[src/rtl/jtag.sv]
// Shared JTAG definitions: IEEE 1149.1 TAP states and transition function,
// scan-master command opcodes, FSM states and the IR codes used with the target.
package jtag;

    typedef enum logic [3:0] {
        TEST_LOGIC_RESET, RUN_TEST_IDLE,
        SELECT_DR, CAPTURE_DR, SHIFT_DR, EXIT1_DR, PAUSE_DR, EXIT2_DR, UPDATE_DR,
        SELECT_IR, CAPTURE_IR, SHIFT_IR, EXIT1_IR, PAUSE_IR, EXIT2_IR, UPDATE_IR
    } jtag_state_t;

    typedef enum logic [1:0] {
        OP_TLR = 2'd0,
        OP_IR  = 2'd1,
        OP_DR  = 2'd2,
        OP_NOP = 2'd3
    } jtag_op_t;

    typedef enum logic [2:0] {
        IDLE, TLR, WALK_IN, SHIFT, WALK_OUT, RESP
    } scan_fsm_t;

    localparam logic [5:0] IR_IDCODE = 6'h01;
    localparam logic [5:0] IR_SAMPLE = 6'h00;

    function automatic jtag_state_t tap_next(input jtag_state_t s, input logic tms);
        jtag_state_t n;
        case (s)
            TEST_LOGIC_RESET: n = tms ? TEST_LOGIC_RESET : RUN_TEST_IDLE;
            RUN_TEST_IDLE:    n = tms ? SELECT_DR        : RUN_TEST_IDLE;
            SELECT_DR:        n = tms ? SELECT_IR        : CAPTURE_DR;
            CAPTURE_DR:       n = tms ? EXIT1_DR         : SHIFT_DR;
            SHIFT_DR:         n = tms ? EXIT1_DR         : SHIFT_DR;
            EXIT1_DR:         n = tms ? UPDATE_DR        : PAUSE_DR;
            PAUSE_DR:         n = tms ? EXIT2_DR         : PAUSE_DR;
            EXIT2_DR:         n = tms ? UPDATE_DR        : SHIFT_DR;
            UPDATE_DR:        n = tms ? SELECT_DR        : RUN_TEST_IDLE;
            SELECT_IR:        n = tms ? TEST_LOGIC_RESET : CAPTURE_IR;
            CAPTURE_IR:       n = tms ? EXIT1_IR         : SHIFT_IR;
            SHIFT_IR:         n = tms ? EXIT1_IR         : SHIFT_IR;
            EXIT1_IR:         n = tms ? UPDATE_IR        : PAUSE_IR;
            PAUSE_IR:         n = tms ? EXIT2_IR         : PAUSE_IR;
            EXIT2_IR:         n = tms ? UPDATE_IR        : SHIFT_IR;
            default:          n = tms ? SELECT_DR        : RUN_TEST_IDLE;
        endcase
        return n;
    endfunction

endpackage

[src/rtl/jtag_tck_gen.sv]
// TCK divider: tclk toggles every DIV clk cycles while enabled, parked low otherwise.
// The first terminal count after enable is a "fall" that only sets up TMS/TDI.
module jtag_tck_gen #(
    parameter int DIV = 2
) (
    input  logic clk,
    input  logic trst,
    input  logic en_i,
    output logic tclk_o,
    output logic rise_stb_o,
    output logic fall_stb_o
);

    logic [7:0] cnt_q;
    logic       tclk_q;
    logic       primed_q;
    logic       tc;

    assign tc         = en_i && (cnt_q == 8'(DIV - 1));
    assign rise_stb_o = tc && primed_q && !tclk_q;
    assign fall_stb_o = tc && (tclk_q || !primed_q);
    assign tclk_o     = tclk_q;

    always_ff @(posedge clk or negedge trst) begin
        if (!trst) begin
            cnt_q    <= 8'd0;
            tclk_q   <= 1'b0;
            primed_q <= 1'b0;
        end else if (!en_i) begin
            cnt_q    <= 8'd0;
            tclk_q   <= 1'b0;
            primed_q <= 1'b0;
        end else if (tc) begin
            cnt_q    <= 8'd0;
            primed_q <= 1'b1;
            tclk_q   <= rise_stb_o;
        end else begin
            cnt_q    <= cnt_q + 8'd1;
        end
    end

endmodule

[src/rtl/jtag_scan_master.sv]
// JTAG scan master: runs TLR / IR / DR sequences on a target TAP, keeping a
// mirror of the TAP state and returning captured TDO right-justified.
module jtag_scan_master
    import jtag::*;
#(
    parameter int DIV    = 2,
    parameter int IR_LEN = 6
) (
    input  logic        clk,
    input  logic        trst,
    input  logic        cmd_valid,
    output logic        cmd_ready,
    input  logic [1:0]  cmd_op,
    input  logic [5:0]  cmd_len,
    input  logic [31:0] cmd_data,
    output logic        rsp_valid,
    output logic [31:0] rsp_data,
    output logic        tclk,
    output logic        tms,
    output logic        tdi,
    input  logic        tdo
);

    localparam logic [5:0] IR_N = 6'(IR_LEN);

    scan_fsm_t   state_q, state_d;
    jtag_state_t tap_q, tap_d;
    jtag_op_t    op_q, op_d;
    logic        tms_q, tms_d, tdi_q, tdi_d;
    logic [5:0]  n_q, n_d, cnt_q, cnt_d;
    logic [31:0] data_q, data_d, sr_q, sr_d, rsp_q, rsp_d;
    logic        rise_stb, fall_stb, tck_en;
    logic        bit_tms, last;

    assign tck_en    = (state_q == TLR) || (state_q == WALK_IN) ||
                       (state_q == SHIFT) || (state_q == WALK_OUT);
    assign cmd_ready = (state_q == IDLE) || (state_q == RESP);
    assign rsp_valid = (state_q == RESP);
    assign rsp_data  = rsp_q;
    assign tms       = tms_q;
    assign tdi       = tdi_q;

    jtag_tck_gen #(.DIV(DIV)) u_tck (
        .clk        (clk),
        .trst       (trst),
        .en_i       (tck_en),
        .tclk_o     (tclk),
        .rise_stb_o (rise_stb),
        .fall_stb_o (fall_stb)
    );

    always_comb begin
        state_d = state_q;
        tap_d   = tap_q;
        op_d    = op_q;
        tms_d   = tms_q;
        tdi_d   = tdi_q;
        n_d     = n_q;
        cnt_d   = cnt_q;
        data_d  = data_q;
        sr_d    = sr_q;
        rsp_d   = rsp_q;
        bit_tms = 1'b0;
        last    = 1'b0;

        // TMS for the bit currently being presented, and whether it ends the phase
        case (state_q)
            TLR: begin
                bit_tms = (cnt_q != 6'd5);
                last    = (cnt_q == 6'd5);
            end
            WALK_IN: begin
                if (op_q == OP_IR) begin
                    bit_tms = (cnt_q < 6'd2);
                    last    = (cnt_q == 6'd3);
                end else begin
                    bit_tms = (cnt_q == 6'd0);
                    last    = (cnt_q == 6'd2);
                end
            end
            SHIFT: begin
                bit_tms = (cnt_q == n_q - 6'd1);
                last    = bit_tms;
            end
            WALK_OUT: begin
                bit_tms = (cnt_q == 6'd0);
                last    = (cnt_q == 6'd1);
            end
            default: ;
        endcase

        if (fall_stb) begin
            tms_d = bit_tms;
            tdi_d = (state_q == SHIFT) ? data_q[cnt_q[4:0]] : 1'b0;
        end

        if (rise_stb) begin
            tap_d = tap_next(tap_q, tms_q);
            cnt_d = last ? 6'd0 : cnt_q + 6'd1;
            if (state_q == SHIFT)
                sr_d = {tdo, sr_q[31:1]};
            if (last) begin
                case (state_q)
                    TLR:      state_d = IDLE;
                    WALK_IN:  state_d = SHIFT;
                    SHIFT:    state_d = WALK_OUT;
                    WALK_OUT: begin
                        state_d = RESP;
                        rsp_d   = sr_q >> (6'd32 - n_q);
                    end
                    default: ;
                endcase
            end
        end

        if (state_q == RESP)
            state_d = IDLE;

        // Accepting in RESP gives back-to-back scans; an illegal op just stays idle.
        if (cmd_ready && cmd_valid) begin
            op_d   = jtag_op_t'(cmd_op);
            data_d = cmd_data;
            cnt_d  = 6'd0;
            n_d    = (cmd_op == OP_IR) ? IR_N : ((cmd_len == 6'd0) ? 6'd32 : cmd_len);
            case (jtag_op_t'(cmd_op))
                OP_TLR:       state_d = TLR;
                OP_IR, OP_DR: state_d = WALK_IN;
                default:      state_d = IDLE;
            endcase
        end
    end

    always_ff @(posedge clk or negedge trst) begin
        if (!trst) begin
            state_q <= TLR;
            tap_q   <= TEST_LOGIC_RESET;
            op_q    <= OP_TLR;
            tms_q   <= 1'b1;
            tdi_q   <= 1'b0;
            n_q     <= 6'd0;
            cnt_q   <= 6'd0;
            data_q  <= 32'd0;
            sr_q    <= 32'd0;
            rsp_q   <= 32'd0;
        end else begin
            state_q <= state_d;
            tap_q   <= tap_d;
            op_q    <= op_d;
            tms_q   <= tms_d;
            tdi_q   <= tdi_d;
            n_q     <= n_d;
            cnt_q   <= cnt_d;
            data_q  <= data_d;
            sr_q    <= sr_d;
            rsp_q   <= rsp_d;
        end
    end

endmodule

[config.mk]
export PLATFORM = ihp-sg13g2
export DESIGN_NAME = jtag_scan_master
export DESIGN_NICKNAME = d
export VERILOG_FILES = /design/src/rtl/jtag.sv /design/src/rtl/jtag_tck_gen.sv /design/src/rtl/jtag_scan_master.sv
export SDC_FILE = /design/constraint.sdc
export NUM_CORES = 1
export LEC_CHECK = 0
export BUFFER_PORTS_ARGS = -buffer_cell sg13g2_buf_2
export CAP_MARGIN = 20
export CORE_MARGIN = 24
export CORE_UTILIZATION = 41
export DETAILED_ROUTE_END_ITERATION = 16
export PLACE_DENSITY = 0.68
export SLEW_MARGIN = 10
export SYNTH_ARGS = -nofsm -noshare
export SYNTH_HDL_FRONTEND = slang
export SYNTH_SLANG_ARGS = --single-unit
[constraint.sdc]
create_clock -name clk -period 2.1 [get_ports clk]
set_clock_uncertainty 0.1 [all_clocks]
set_input_delay 0.105 -clock clk [delete_from_list [all_inputs] [get_ports clk]]
set_output_delay 0.105 -clock clk [all_outputs]
set_load 0.03 [all_outputs]
* After elaboration in Yosys (flattened, before gate mapping)
Cells that the tools add are included.
Word-level totals: register bits after elaboration 125, output and inout bits 37, word-level logic and storage cells 83, input bits 44
Operators by class: equal/unequal tests 16, shift-type cells 1, add/subtract/negate cells 4, muxes and demuxes 24, reduce and logical (&&, ||, !) cells 24, order comparisons 2
Operators with widths (count):
- $shr A32 B6 Y32 | 1
- $mux W6 | 5
- $mux W8 | 2
- $eq A6 B2 Y1 const B | 2
- $logic_not A6 Y1 | 2
- $mux W3 | 4
- $pmux W3 S4 | 1
- $add A8 B1 Y8 const B | 1
- $eq A8 B1 Y1 const B | 1
- $mux W1 | 8
- $pmux W1 S4 | 2
- $add A6 B1 Y6 const B | 1
- $eq A3 B2 Y1 const B | 2
- $eq A3 B3 Y1 const B | 2
- $eq A6 B1 Y1 const B | 1
- $eq A6 B3 Y1 const B | 1
- $eq A6 B6 Y1 | 1
- $lt A5 B6 Y1 const B | 1
- $lt A6 B2 Y1 const B | 1
- $ne A6 B3 Y1 const B | 1
- $reduce_and A3 Y1 | 2
- $reduce_bool A3 Y1 | 2
- $reduce_bool A6 Y1 | 1
- $sub A6 B1 Y6 const B | 1
- other kinds (15) | 25

* Logic depth before layout (Yosys ltp)
Gate-level depths: netlist of run 1.
depth in word-level cells 10, mapped depth 10, mapped depth without buffers 7

* Modules after synthesis
A second synthesis of run 1 with hierarchy kept.
Unflattened totals: cell total of the unflattened synthesis 658, area, all modules 13108.3 µm²
By module, submodules not included:
- jtag_scan_master | area each 12237.4 µm², cells an instance 611, sequential area each 5633.7 µm², times used 1
- jtag_tck_gen | area each 870.9 µm², cells an instance 47, sequential area each 489.9 µm², times used 1

* Least setup slack after synthesis of run 1
No wires, ideal clock.
kind register -> register, start register state_q[0], end register data_q[11], arrival 1359 ps, required time 1878 ps, period minus slack after synthesis 1581 ps, setup slack 519 ps, setup time 122 ps, stages on the path, launching flop included 8, path buffers 3, cells stage by stage dfrbpq_1 -> buf_2 -> nand2b_1 -> a21oi_1 -> and2_1 -> buf_1 -> buf_1 -> mux2_1
Between the ends: word-level cells in the longest chain between the ends 3, elaborated cells on any way between the ends 4, those cells by class eq/ne: 1; reduce/logical: 3
RTL lines:
- start, declared | RTL line jtag_scan_master.sv:26 | scan_fsm_t state_q, state_d;
- start signal, assigned | RTL line jtag_scan_master.sv:146 | state_q <= state_d;
- $eq A3 B3 Y1 / $logic_not A3 Y1 (equally long branches) | RTL line jtag_scan_master.sv:37 | assign cmd_ready = (state_q == IDLE) || (state_q == RESP);
- $logic_or A1 B1 Y1 * | RTL line jtag_scan_master.sv:37
- net cmd_ready | RTL line jtag_scan_master.sv:12 | output logic cmd_ready,
- $logic_and A1 B1 Y1 * | RTL line jtag_scan_master.sv:120 | if (cmd_ready && cmd_valid) begin
- end signal, assigned | RTL line jtag_scan_master.sv:153 | data_q <= data_d;
- end, declared | RTL line jtag_scan_master.sv:31 | logic [31:0] data_q, data_d, sr_q, sr_d, rsp_q, rsp_d;
Mark *: on every way through the listed nets, which the timed path passes. The rest lies on a longest branch. A chain may end at the register's enable or synchronous reset.

* Worst setup path after layout of run 1
start register n_q[1], end register rsp_q[9] (netlist: rsp_data[9])
Between the ends: word-level cells in the longest chain between the ends 4, elaborated cells on any way between the ends 6, those cells by class add/sub: 2; eq/ne: 1; shift: 1; mux: 1; reduce/logical: 1
RTL lines:
- start, declared | RTL line jtag_scan_master.sv:30 | logic [5:0] n_q, n_d, cnt_q, cnt_d;
- start signal, assigned | RTL line jtag_scan_master.sv:151 | n_q <= n_d;
- $sub A6 B1 Y6 | RTL line jtag_scan_master.sv:82 | bit_tms = (cnt_q == n_q - 6'd1);
- $eq A6 B6 Y1 | RTL line jtag_scan_master.sv:82
- $pmux W1 S4 | RTL line jtag_scan_master.sv:67 | case (state_q)
- $reduce_and A3 Y1 (no line)
- end signal, assigned | RTL line jtag_scan_master.sv:155 | rsp_q <= rsp_d;
- end, declared | RTL line jtag_scan_master.sv:31
Parallel ways exist; a longest one is shown, timed or not.

==> qor.csv, run 1 <==
stage,metric,value,unit
status,status,"finished, violations left",
status,violated checks,fanout limit,
floorplanning,Initial Utilization,42.2,%
place,pre-CTS setup slack,155,ps
sta,max-fanout violation count,1,
critical_path,Reg2Reg Setup Slack,160,ps
critical_path,CP top delay family,buffers and inverters,
critical_path,Worst Setup SP,n_q[1]$_DFFE_PN0P_,
global_routing,antenna violations before repair,0,
cts,H-Tree Depth,5,
floorplanning,tap cell count,0,
synth,mean post-synth cell area,19.8,um^2
critical_path,CP Class,reg -> reg,
floorplanning,core area,31000,um^2
run,Maximum Capacitance Violations,0,
global_routing,global route overflow,0,
global_routing,GRT Overall Usage,6.76,%
floorplanning,Die Wd,227,um
critical_path,Crit-path slowest cell,buf_1,
finish,non-filler instance count after layout,870,
critical_path,"critical path fanouts, max",8,
synth,Yosys Warn Count,1,
critical_path,cell count along the critical path,9,
sta,"Worst Setup Slack, final",156,ps
sta,"Hold Vio Cnt, Final",0,
synth,post-synthesis xor/xnor area fraction,1.99,%
synth,number of distinct library cells after synthesis,32,
global_routing,vias in the first global route,6110,
critical_path,"most used cell, CP",buf_1,
route,1st-pass router iterations,5,
power_and_ir_drop,total power,6.49,mW
critical_path,Reg-to-Reg Start,n_q[1]$_DFFE_PN0P_,
synth,area share of and/or/nand/nor cells after synthesis,11.4,%
power_and_ir_drop,Max VDD drop,5430,uV
critical_path,Worst path max stage delay,270,ps
synth,Yosys reg bits,125,
route,antenna-violating nets left,0,
place,IO buf count,80,
critical_path,kind of start point of the critical path,flip-flop,
power_and_ir_drop,Lkg Pwr,1060,nW
synth,Synth top area share,46.7,%
floorplanning,Rows,46,
global_routing,largest net degree at the start of global routing,17,
sta,Period minus WS final,1940,ps
power_and_ir_drop,PwrDens,399,nW/um^2
place,routability cong.,0.531,
critical_path,R2R depth,9,
synth,largest family of logic cells by synthesized area,multiplexers,
floorplanning,IO Count,81,
synth,post-synthesis compound-gate area fraction,10.3,%
sta,fmax,514,MHz
place,DPL Wire Length,19500,um
critical_path,Setup crit end kind,flip-flop,
cts,CTS tree,built,
synth,sequential fraction of the synthesis area,46.7,%
route,Vias,5909,
sta,Setup Total Neg Slack,0,ps
finish,P&R area growth vs syn,24.1,%
critical_path,CP endpoint,rsp_data[9]$_DFFE_PN0P_,
sta,Final setup viols,0,
synth,Post-Syn Nets,708,
synth,Syn Inst Count,664,
synth,multiplexer share of the synthesized area,25.0,%
sta,Worst-Margin Slew,393,ps
cts,CTS buffer count,49,
place,Placed Cells,770,
finish,fillers,1623,
sta,Slew HR,84.3,%
critical_path,crit path cell chain,buf_1 -> buf_1 -> buf_1 -> buf_1 -> mux4_1 -> mux2_1 -> a22oi_1 -> a21oi_1 -> a21o_1,
critical_path,WP buf/inv,4,
route,DR DRC count,0,
sta,RSZ-0062 raised after global routing,no,
sta,Hold Slack,182,ps
synth,cell area after synthesis,13100,um^2
cts,clock buffer depth,3,
critical_path,critical path required time,2260,ps
route,per-cell routed wire length,30.0,um
route,DR vias/cell,6.79,
cts,"Clk Latency, worst-skew pair",380,ps
cts,clock root buffer master,buf_8,
critical_path,Reg-to-Reg End,rsp_data[9]$_DFFE_PN0P_,
synth,Area contributors post-synth,"dfrbpq_1, mux2_1, mux4_1, nand2_1, o21ai_1",
route,Initial DRC Count,341,
critical_path,arrival time at the worst endpoint,2100,ps
finish,layout cell share with drive strength beyond 1,16.8,%
floorplanning,chip height,227,um
sta,Tcrit/Tclk final,92.6,%
synth,"area leader, netlist",dfrbpq_1,
global_routing,first-pass GRT wire length,41000,um
finish,# diodes,0,
synth,Main synth FF type,dfrbpq_1,
route,final WL,26100,um
cts,post_cts resized,0,
floorplanning,area of the die,51500,um^2
sta,"Slew Viols, Final",0,
cts,clock transition at the registers of the reported paths,20,ps
worst_hold_path,Hold WC Path Type,reg -> reg,
cts,TritonCTS Sinks,125,
finish,Nets,913,
==> power breakdown <==
group	switching [mW]	internal, mW
logic	0.0542	0.0732
registers	0.00129	3.19
clock network	0.909	2.26
==> cell type report <==
class / count / area [um^2] / area share, %
Sequential cell: 125 / 6120 / 37.6
Clock buffer: 49 / 1500 / 9.24
Inverter: 15 / 81.6 / 0.502
Multi-Input combinational cell: 465 / 6390 / 39.3
Timing Repair Buffer: 213 / 2160 / 13.3
Clock inverter: 3 / 16.3 / 0.100
==> timing repair <==
| item | CTS | global route |
|---|---|---|
| setup endpoints to repair | 0 | 0 |
| setup buffers | 0 | 0 |
| hold buffers | 48 | 0 |
| endpoints found under the hold margin | 44 | 0 |
==> per-layer routing <==
layer   GRT usage (%)  share of wire [%]  routed length (um)
Metal5              0              0.015                   4
Metal4          0.136                3.1                 818
Metal3           10.7                 44               11500
Metal2           16.9                 53               13700
==> how the worst min path moves through the flow <==
| stage | startpoint | depth (start not counted) | to |
|---|---|---|---|
| floorplan | trst | 0 | cnt_q[0]$_DFFE_PN0P_ |
| global placement | rsp_data[29]$_DFFE_PN0P_ | 2 | rsp_data[29]$_DFFE_PN0P_ |
| detailed placement | rsp_data[29]$_DFFE_PN0P_ | 2 | rsp_data[29]$_DFFE_PN0P_ |
| CTS | cmd_data[1] | 3 | data_q[1]$_DFFE_PN0P_ |
| global route | cmd_data[16] | 3 | data_q[16]$_DFFE_PN0P_ |
| finish | rsp_data[29]$_DFFE_PN0P_ | 2 | rsp_data[29]$_DFFE_PN0P_ |
==> per-stage QoR <==
step / instance area (um^2) / util [%]
6_report: 16300 / 52.4
5_1_grt: 16300 / 52.4
4_1_cts: 16300 / 52.4
3_5_place_dp: 14000 / 45.0
3_3_place_gp: 14000 / 45.0
2_1_floorplan: 13100 / -
==> synthesized netlist by cell type (17+ instances only) <==
cell,instances
o21ai_1,50
mux4_1,37
a21oi_1,28
mux2_1,103
a22oi_1,26
buf_2,23
dfrbpq_1,125
nand2_1,63
nand3_1,17
a21o_1,18
buf_1,33
nor2_1,28
==> logic make-up after synthesis <==
group           after synthesis
compound gates              131
xor+xnor                     18
buf+inv                      74
flops                       125
mux                         140
simple gates                176
==> placed cells by master, fill, tap and decap left out, types with 26 or more instances in the layout <==
cell	instances
nand2_1	63
dfrbpq_1	125
mux2_1	103
mux4_1	37
buf_2	90
buf_1	73
dlygate4sd3_1	48
a21oi_1	28
buf_8	33
o21ai_1	50
nor2_1	28
a22oi_1	26
==> tightest hold or removal path: stages, from the launching register on <==
cell and delay [ps]:
dfrbpq_1 170, nand2_1 40, o21ai_1 40
==> registers in the layout, summed over array words and instances, names as in the netlist, 2 cells and up <==
register,count
data_q,32
rsp_data,32
sr_q,32
u_tck.cnt_q,8
cnt_q,6
n_q,6
state_q,3
op_q,2
(Power assumes the default switching activity.)
==> run 2: changes to the inputs <==
REMOVE_ABC_BUFFERS = 1   (was unset)
==> qor.csv, run 2 (synthesized netlist as in run 1, its figures left out) <==
stage,metric,value,unit,change
status,status,"finished, violations left",,unchanged
status,violated checks,fanout limit,,unchanged
cts,TritonCTS Sinks,125,,unchanged
power_and_ir_drop,sw power,939,uW,was 965 uW
floorplanning,Initial Utilization,42.2,%,unchanged
worst_hold_path,Hold WC Path Type,in -> async,,was reg -> reg
place,pre-CTS setup slack,180,ps,was 155 ps
power_and_ir_drop,Flop pwr share,49.4,%,was 49.2%
finish,"leading cell type in the layout, fill and taps excluded",dfrbpq_1,,unchanged
critical_path,Worst path max stage delay,400,ps,was 270 ps
cts,"Clk Latency, worst-skew pair",370,ps,was 380 ps
cts,cts hold-fix bufs,47,,was 48
place,IO buf count,80,,unchanged
power_and_ir_drop,PwrDens,397,nW/um^2,was 399 nW/um^2
sta,Hold Slack,41.9,ps,was 182 ps
critical_path,"critical path fanouts, max",8,,unchanged
sta,"Slew Viols, Final",0,,unchanged
sta,max-fanout violation count,1,,unchanged
global_routing,antenna violations before repair,0,,unchanged
critical_path,Reg2Reg Setup Slack,160,ps,about the same
floorplanning,Die Wd,227,um,unchanged
route,final WL,26200,um,"was 26,100 um"
floorplanning,chip height,227,um,unchanged
floorplanning,area of the die,51500,um^2,unchanged
critical_path,Worst Setup SP,n_q[0]$_DFFE_PN0P_,,was n_q[1]$_DFFE_PN0P_
critical_path,R2R depth,7,,was 9
route,DR DRC count,0,,unchanged
floorplanning,tap cell count,0,,unchanged
critical_path,WP buf/inv,0,,was 4
sta,Period minus WS final,1940,ps,about the same
cts,post_cts resized,0,,unchanged
critical_path,Crit-path slowest cell,nor3_1,,was buf_1
critical_path,cell count along the critical path,7,,was 9
cts,clock buffer depth,3,,unchanged
power_and_ir_drop,Clock power frac,48.7,%,was 48.8%
run,Maximum Capacitance Violations,0,,unchanged
route,Vias,5896,,"was 5,909"
critical_path,kind of start point of the critical path,flip-flop,,unchanged
sta,fmax,514,MHz,about the same
sta,"Hold Vio Cnt, Final",0,,unchanged
route,Initial DRC Count,297,,was 341
finish,# diodes,0,,unchanged
critical_path,Reg-to-Reg Start,n_q[0]$_DFFE_PN0P_,,was n_q[1]$_DFFE_PN0P_
route,antenna-violating nets left,0,,unchanged
finish,Nets,914,,was 913
cts,CTS tree,built,,unchanged
cts,H-Tree Depth,5,,unchanged
global_routing,global route overflow,0,,unchanged
cts,clock root buffer master,buf_8,,unchanged
floorplanning,core area,31000,um^2,unchanged
cts,CTS buffer count,49,,unchanged
global_routing,vias in the first global route,6098,,"was 6,110"
power_and_ir_drop,Max VDD drop,13400,uV,was 5430 uV
critical_path,arrival time at the worst endpoint,2080,ps,was 2100 ps
power_and_ir_drop,Gate power share,1.9,%,was 2.0%
critical_path,CP top delay family,simple AND/OR/NAND/NOR gates,,was buffers and inverters
route,1st-pass router iterations,4,,was 5
global_routing,first-pass GRT wire length,41400,um,"was 41,000 um"
place,DPL Wire Length,19600,um,"was 19,500 um"
global_routing,GRT Overall Usage,6.86,%,was 6.76%
sta,Final setup viols,0,,unchanged
place,routability cong.,0.536,,was 0.531
route,DR vias/cell,6.77,,was 6.79
sta,RSZ-0062 raised after global routing,no,,unchanged
critical_path,Reg-to-Reg End,state_q[0]$_DFFE_PN1P_,,was rsp_data[9]$_DFFE_PN0P_
sta,Slew HR,82.4,%,was 84.3%
floorplanning,Rows,46,,unchanged
sta,Tcrit/Tclk final,92.6,%,about the same
sta,Worst-Margin Slew,441,ps,was 393 ps
critical_path,CP endpoint,state_q[0]$_DFFE_PN1P_,,was rsp_data[9]$_DFFE_PN0P_
cts,clock transition at the registers of the reported paths,20,ps,about the same
power_and_ir_drop,Lkg Pwr,1060,nW,about the same
finish,P&R area growth vs syn,24.1,%,about the same
power_and_ir_drop,cell-internal power,5.52,mW,about the same
finish,fillers,1626,,"was 1,623"
global_routing,largest net degree at the start of global routing,17,,unchanged
critical_path,Setup crit end kind,flip-flop,,unchanged
floorplanning,IO Count,81,,unchanged
cts,Post-CTS Setup Repair Bufs,0,,unchanged
critical_path,crit path cell chain,nor3_1 -> nand2b_1 -> nand2_1 -> a221oi_1 -> a21o_2 -> nand3_1 -> a22oi_1,,was buf_1 -> buf_1 -> buf_1 -> buf_1 -> mux4_1 -> mux2_1 -> a22oi_1 -> a21oi_1 -> a21o_1
power_and_ir_drop,Switching Share,14.5,%,was 14.9%
finish,Layout Utilization,52.4,%,about the same
finish,layout cell share with drive strength beyond 1,16.8,%,about the same
critical_path,critical path required time,2230,ps,was 2260 ps
route,per-cell routed wire length,30.1,um,was 30.0 um
sta,"Worst Setup Slack, final",156,ps,about the same
critical_path,CP Class,reg -> reg,,unchanged
finish,"commonest non-fill, non-tap cells in the layout","dfrbpq_1, mux2_1, buf_2",,unchanged
## run 2: cell types whose count changed in the layout (fill, tap and decap cells not counted)
cell	delta
buf_1	+2
dlygate4sd3_1	-1
## run 2: layout make-up
class                           count  area (um^2)  share of cell area, %
Clock buffer                       49         1500                   9.25
Clock inverter                      3         16.3                  0.100
Inverter                           15         81.6                  0.502
Multi-Input combinational cell    465         6390                   39.3
Sequential cell                   125         6120                   37.6
Timing Repair Buffer              214         2160                   13.3
## run 2: metrics by stage
stage	setup TNS, ps	std cells	total power [mW]	instance area (um^2)
final	0	871	6.46	16300
after global routing	0	871	6.61	16300
after CTS	0	871	6.48	16300
after detailed placement	0	772	3.29	14000
after global placement	0	772	3.29	14000
after floorplan	-39270	605	3.22	12600
## run 2: worst min path at each step
stage,depth (start not counted),endpoint,slack (ps)
2_1_floorplan,0,cnt_q[0]$_DFFE_PN0P_,100
3_3_place_gp,2,rsp_data[28]$_DFFE_PN0P_,170
3_5_place_dp,2,rsp_data[17]$_DFFE_PN0P_,180
4_1_cts,2,data_q[25]$_DFFE_PN0P_,20
5_1_grt,2,data_q[28]$_DFFE_PN0P_,30
6_report,2,data_q[28]$_DFFE_PN0P_,40
## run 2: power by group through the flow
stage               Sequential (mW)  Combinational [mW]  Clock (mW)
CTS                            3.19               0.124        3.16
finish                         3.19               0.124        3.14
global placement               3.22              0.0738           0
detailed placement             3.22              0.0763           0
floorplan                      3.22             0.00558           0
global route                   3.19               0.134        3.29
## run 2: metal layers
layer   wire [um]  global-route usage [%]
Metal4        809                  0.0170
Metal3      11500                    10.8
Metal5          1                       0
Metal2      13900                    17.3
==> run 3: changes to the inputs <==
ABC_AREA = 1   (was unset)
GPL_TIMING_DRIVEN = 0   (was unset)
SYNTH_HIERARCHICAL = 1   (was unset)
==> qor.csv, run 3 <==
stage,metric,value,unit,change
power_and_ir_drop,Max VDD drop,13700,uV,"was 13,400 uV"
critical_path,critical path required time,2260,ps,was 2230 ps
status,violated checks,fanout limit,,unchanged
route,Initial DRC Count,353,,was 297
power_and_ir_drop,PwrDens,378,nW/um^2,was 397 nW/um^2
finish,"leading cell type in the layout, fill and taps excluded",nand2_1,,was dfrbpq_1
cts,clock root buffer master,buf_8,,unchanged
synth,"count leader, synth",nand2_1,,was dfrbpq_1
finish,fin area,17300,um^2,"was 16,300 um^2"
critical_path,crit path cell chain,nand2_1 -> inv_1 -> buf_1 -> nand2_1 -> o21ai_1 -> nand3_1 -> nand2_1 -> nand2_1 -> nor2b_1 -> nor3_2 -> buf_4 -> buf_1 -> buf_2 -> nand2_1 -> nand2_2,,was nor3_1 -> nand2b_1 -> nand2_1 -> a221oi_1 -> a21o_2 -> nand3_1 -> a22oi_1
synth,Post-synth top cells,"nand2_1, nand3_1, dfrbpq_1",,"was dfrbpq_1, mux2_1, nand2_1"
synth,Yosys Warn Count,4,,was 1
critical_path,kind of start point of the critical path,flip-flop,,unchanged
floorplanning,chip height,232,um,was 227 um
run,Maximum Capacitance Violations,0,,unchanged
finish,P&R area growth vs syn,25.0,%,was 24.1%
global_routing,GRT Overall Usage,7.74,%,was 6.86%
place,routability cong.,0.499,,was 0.536
sta,max-fanout violation count,1,,unchanged
critical_path,arrival time at the worst endpoint,2140,ps,was 2080 ps
critical_path,CP top delay family,simple AND/OR/NAND/NOR gates,,unchanged
finish,Nets,1274,,was 914
cts,TritonCTS Sinks,125,,unchanged
floorplanning,tap cell count,0,,unchanged
synth,number of distinct library cells after synthesis,30,,was 32
finish,non-filler instance count after layout,1231,,was 871
synth,cell area after synthesis,13800,um^2,"was 13,100 um^2"
route,final WL,31700,um,"was 26,200 um"
cts,"Clk Latency, worst-skew pair",380,ps,was 370 ps
route,per-cell routed wire length,25.8,um,was 30.1 um
route,antenna-violating nets left,0,,unchanged
synth,sequential fraction of the synthesis area,44.3,%,was 46.7%
floorplanning,Die Wd,232,um,was 227 um
critical_path,Worst path max stage delay,250,ps,was 400 ps
sta,"Worst Setup Slack, final",118,ps,was 156 ps
critical_path,WP buf/inv,5,,was 0
critical_path,"most used cell, CP",nand2_1,,
worst_hold_path,Hold WC Path Type,in -> reg,,was in -> async
synth,mean post-synth cell area,14.1,um^2,was 19.8 um^2
sta,Final setup viols,0,,unchanged
floorplanning,IO Count,81,,unchanged
place,Placed Area,14700,um^2,"was 14,000 um^2"
synth,"area leader, netlist",dfrbpq_1,,unchanged
status,status,"finished, violations left",,unchanged
place,DPL Wire Length,23400,um,"was 19,600 um"
floorplanning,area of the die,53700,um^2,"was 51,500 um^2"
finish,Layout Utilization,53.1,%,was 52.4%
global_routing,vias in the first global route,7577,,"was 6,098"
place,pre-CTS setup slack,-924,ps,was 180 ps
floorplanning,Rows,47,,was 46
sta,Period minus WS final,1980,ps,was 1940 ps
global_routing,largest net degree at the start of global routing,17,,unchanged
sta,Slew HR,89.6,%,was 82.4%
sta,"Slew Viols, Final",0,,unchanged
critical_path,Crit-path slowest cell,dfrbpq_1,,was nor3_1
cts,CTS buffer count,49,,unchanged
critical_path,CP Class,reg -> reg,,unchanged
cts,H-Tree Depth,5,,unchanged
synth,Synth top area share,44.3,%,was 46.7%
finish,fillers,1857,,"was 1,626"
sta,fmax,504,MHz,was 514 MHz
cts,clock buffer depth,3,,unchanged
finish,# diodes,0,,unchanged
global_routing,antenna violations before repair,0,,unchanged
power_and_ir_drop,Lkg Pwr,1070,nW,was 1060 nW
floorplanning,Initial Utilization,42.5,%,was 42.2%
synth,Area contributors post-synth,"dfrbpq_1, nand2_1, nand3_1, o21ai_1, nand2_2",,"was dfrbpq_1, mux2_1, mux4_1, nand2_1, o21ai_1"
sta,Hold Slack,165,ps,was 41.9 ps
cts,CTS tree,built,,unchanged
place,Placed Cells,1112,,was 772
cts,clock transition at the registers of the reported paths,20,ps,about the same
synth,Main synth FF type,dfrbpq_1,,unchanged
global_routing,first-pass GRT wire length,49200,um,"was 41,400 um"
critical_path,"critical path fanouts, max",8,,unchanged
finish,Reg area,6130,um^2,was 6120 um^2
floorplanning,core area,32600,um^2,"was 31,000 um^2"
sta,Setup Total Neg Slack,0,ps,unchanged
route,Vias,7453,,"was 5,896"
sta,Worst-Margin Slew,261,ps,was 441 ps
route,1st-pass router iterations,4,,unchanged
place,IO buf count,80,,unchanged
finish,Multi-input gate area,6650,um^2,was 6390 um^2
finish,layout cell share with drive strength beyond 1,19.7,%,was 16.8%
synth,Yosys reg bits,125,,unchanged
power_and_ir_drop,total power,6.54,mW,was 6.46 mW
route,DR DRC count,0,,unchanged
route,DR vias/cell,6.05,,was 6.77
finish,"commonest non-fill, non-tap cells in the layout","nand2_1, nand3_1, dfrbpq_1",,"was dfrbpq_1, mux2_1, buf_2"
sta,"Hold Vio Cnt, Final",0,,unchanged
sta,Tcrit/Tclk final,94.4,%,was 92.6%
critical_path,Setup crit end kind,flip-flop,,unchanged
global_routing,global route overflow,0,,unchanged
synth,Syn Inst Count,982,,was 664
[run 3: cell types whose count changed in the layout (fill, tap and decap cells not counted), moves of 16 or more]
cell,before,now
inv_1,18,70
nand2_1,63,232
nand2_2,0,65
buf_1,75,107
nand3_1,17,127
o21ai_1,50,79
nor2_1,28,56
nand4_1,6,22
mux4_1,37,0
a21o_1,18,2
mux2_1,103,30
[run 3: cell type report]
| class | count | area share, % |
|---|---|---|
| Clock buffer | 49 | 8.69 |
| Timing Repair Buffer | 259 | 15.0 |
| Multi-Input combinational cell | 724 | 38.5 |
| Inverter | 71 | 2.30 |
| Clock inverter | 3 | 0.0944 |
| Sequential cell | 125 | 35.4 |
[run 3: kinds of logic (layout without fill, tap and decap cells)]
| logic type | count (synthesis) | count (layout) | share of synthesized area [%] |
|---|---|---|---|
| buffers and inverters | 133 | 382 | 7.88 |
| AND/OR/NAND/NOR | 556 | 556 | 34.1 |
| multiplexers | 30 | 30 | 3.93 |
| flip-flops | 125 | 125 | 44.3 |
| XOR/XNOR | 12 | 12 | 1.26 |
| AO/OA/AOI/OAI | 126 | 126 | 8.53 |
[run 3: where the power goes]
| group | switching [mW] | internal (mW) |
|---|---|---|
| combinational | 0.0805 | 0.0820 |
| clock | 0.924 | 2.26 |
| sequential | 0.00485 | 3.19 |
| total | 1.01 | 5.53 |
[run 3: repair_timing]
action,in CTS,in global routing
endpoints found under the hold margin,43,0
endpoints found under the setup margin,73,74
hold buffers,43,0
resized for setup,26,32
setup buffers,18,10
pin swaps,3,9
[run 3: final timing paths]
check / start / to / slack (ps) / cells after the start
max: cnt_q[1]$_DFFE_PN0P_ / rsp_data[4]$_DFFE_PN0P_ / 120 / 15
max reg2reg: cnt_q[1]$_DFFE_PN0P_ / rsp_data[4]$_DFFE_PN0P_ / 120 / 15
max in group asynchronous: trst / data_q[17]$_DFFE_PN0P_ / 840 / 6
min: cmd_valid / data_q[13]$_DFFE_PN0P_ / 160 / 5
min reg2reg: rsp_data[28]$_DFFE_PN0P_ / rsp_data[28]$_DFFE_PN0P_ / 180 / 2
min in group asynchronous: trst / sr_q[27]$_DFFE_PN0P_ / 220 / 3
[run 3: layer usage]
layer   wire [um]  vias up  track usage (%)
Metal5         18        -           0.0894
Metal1          -     3836                -
Metal4       1250        2            0.169
Metal2      16300     3415             19.0
Metal3      14200      200             12.4
[run 3: worst register-to-register path, stage delays in order (launching register included)]
cell,delay (ps)
dfrbpq_1,250
nand2_1,120
inv_1,130
buf_1,220
nand2_1,90
o21ai_1,50
nand3_1,90
nand2_1,50
nand2_1,80
nor2b_1,110
nor3_2,90
buf_4,140
buf_1,110
buf_2,120
nand2_1,90
nand2_2,40
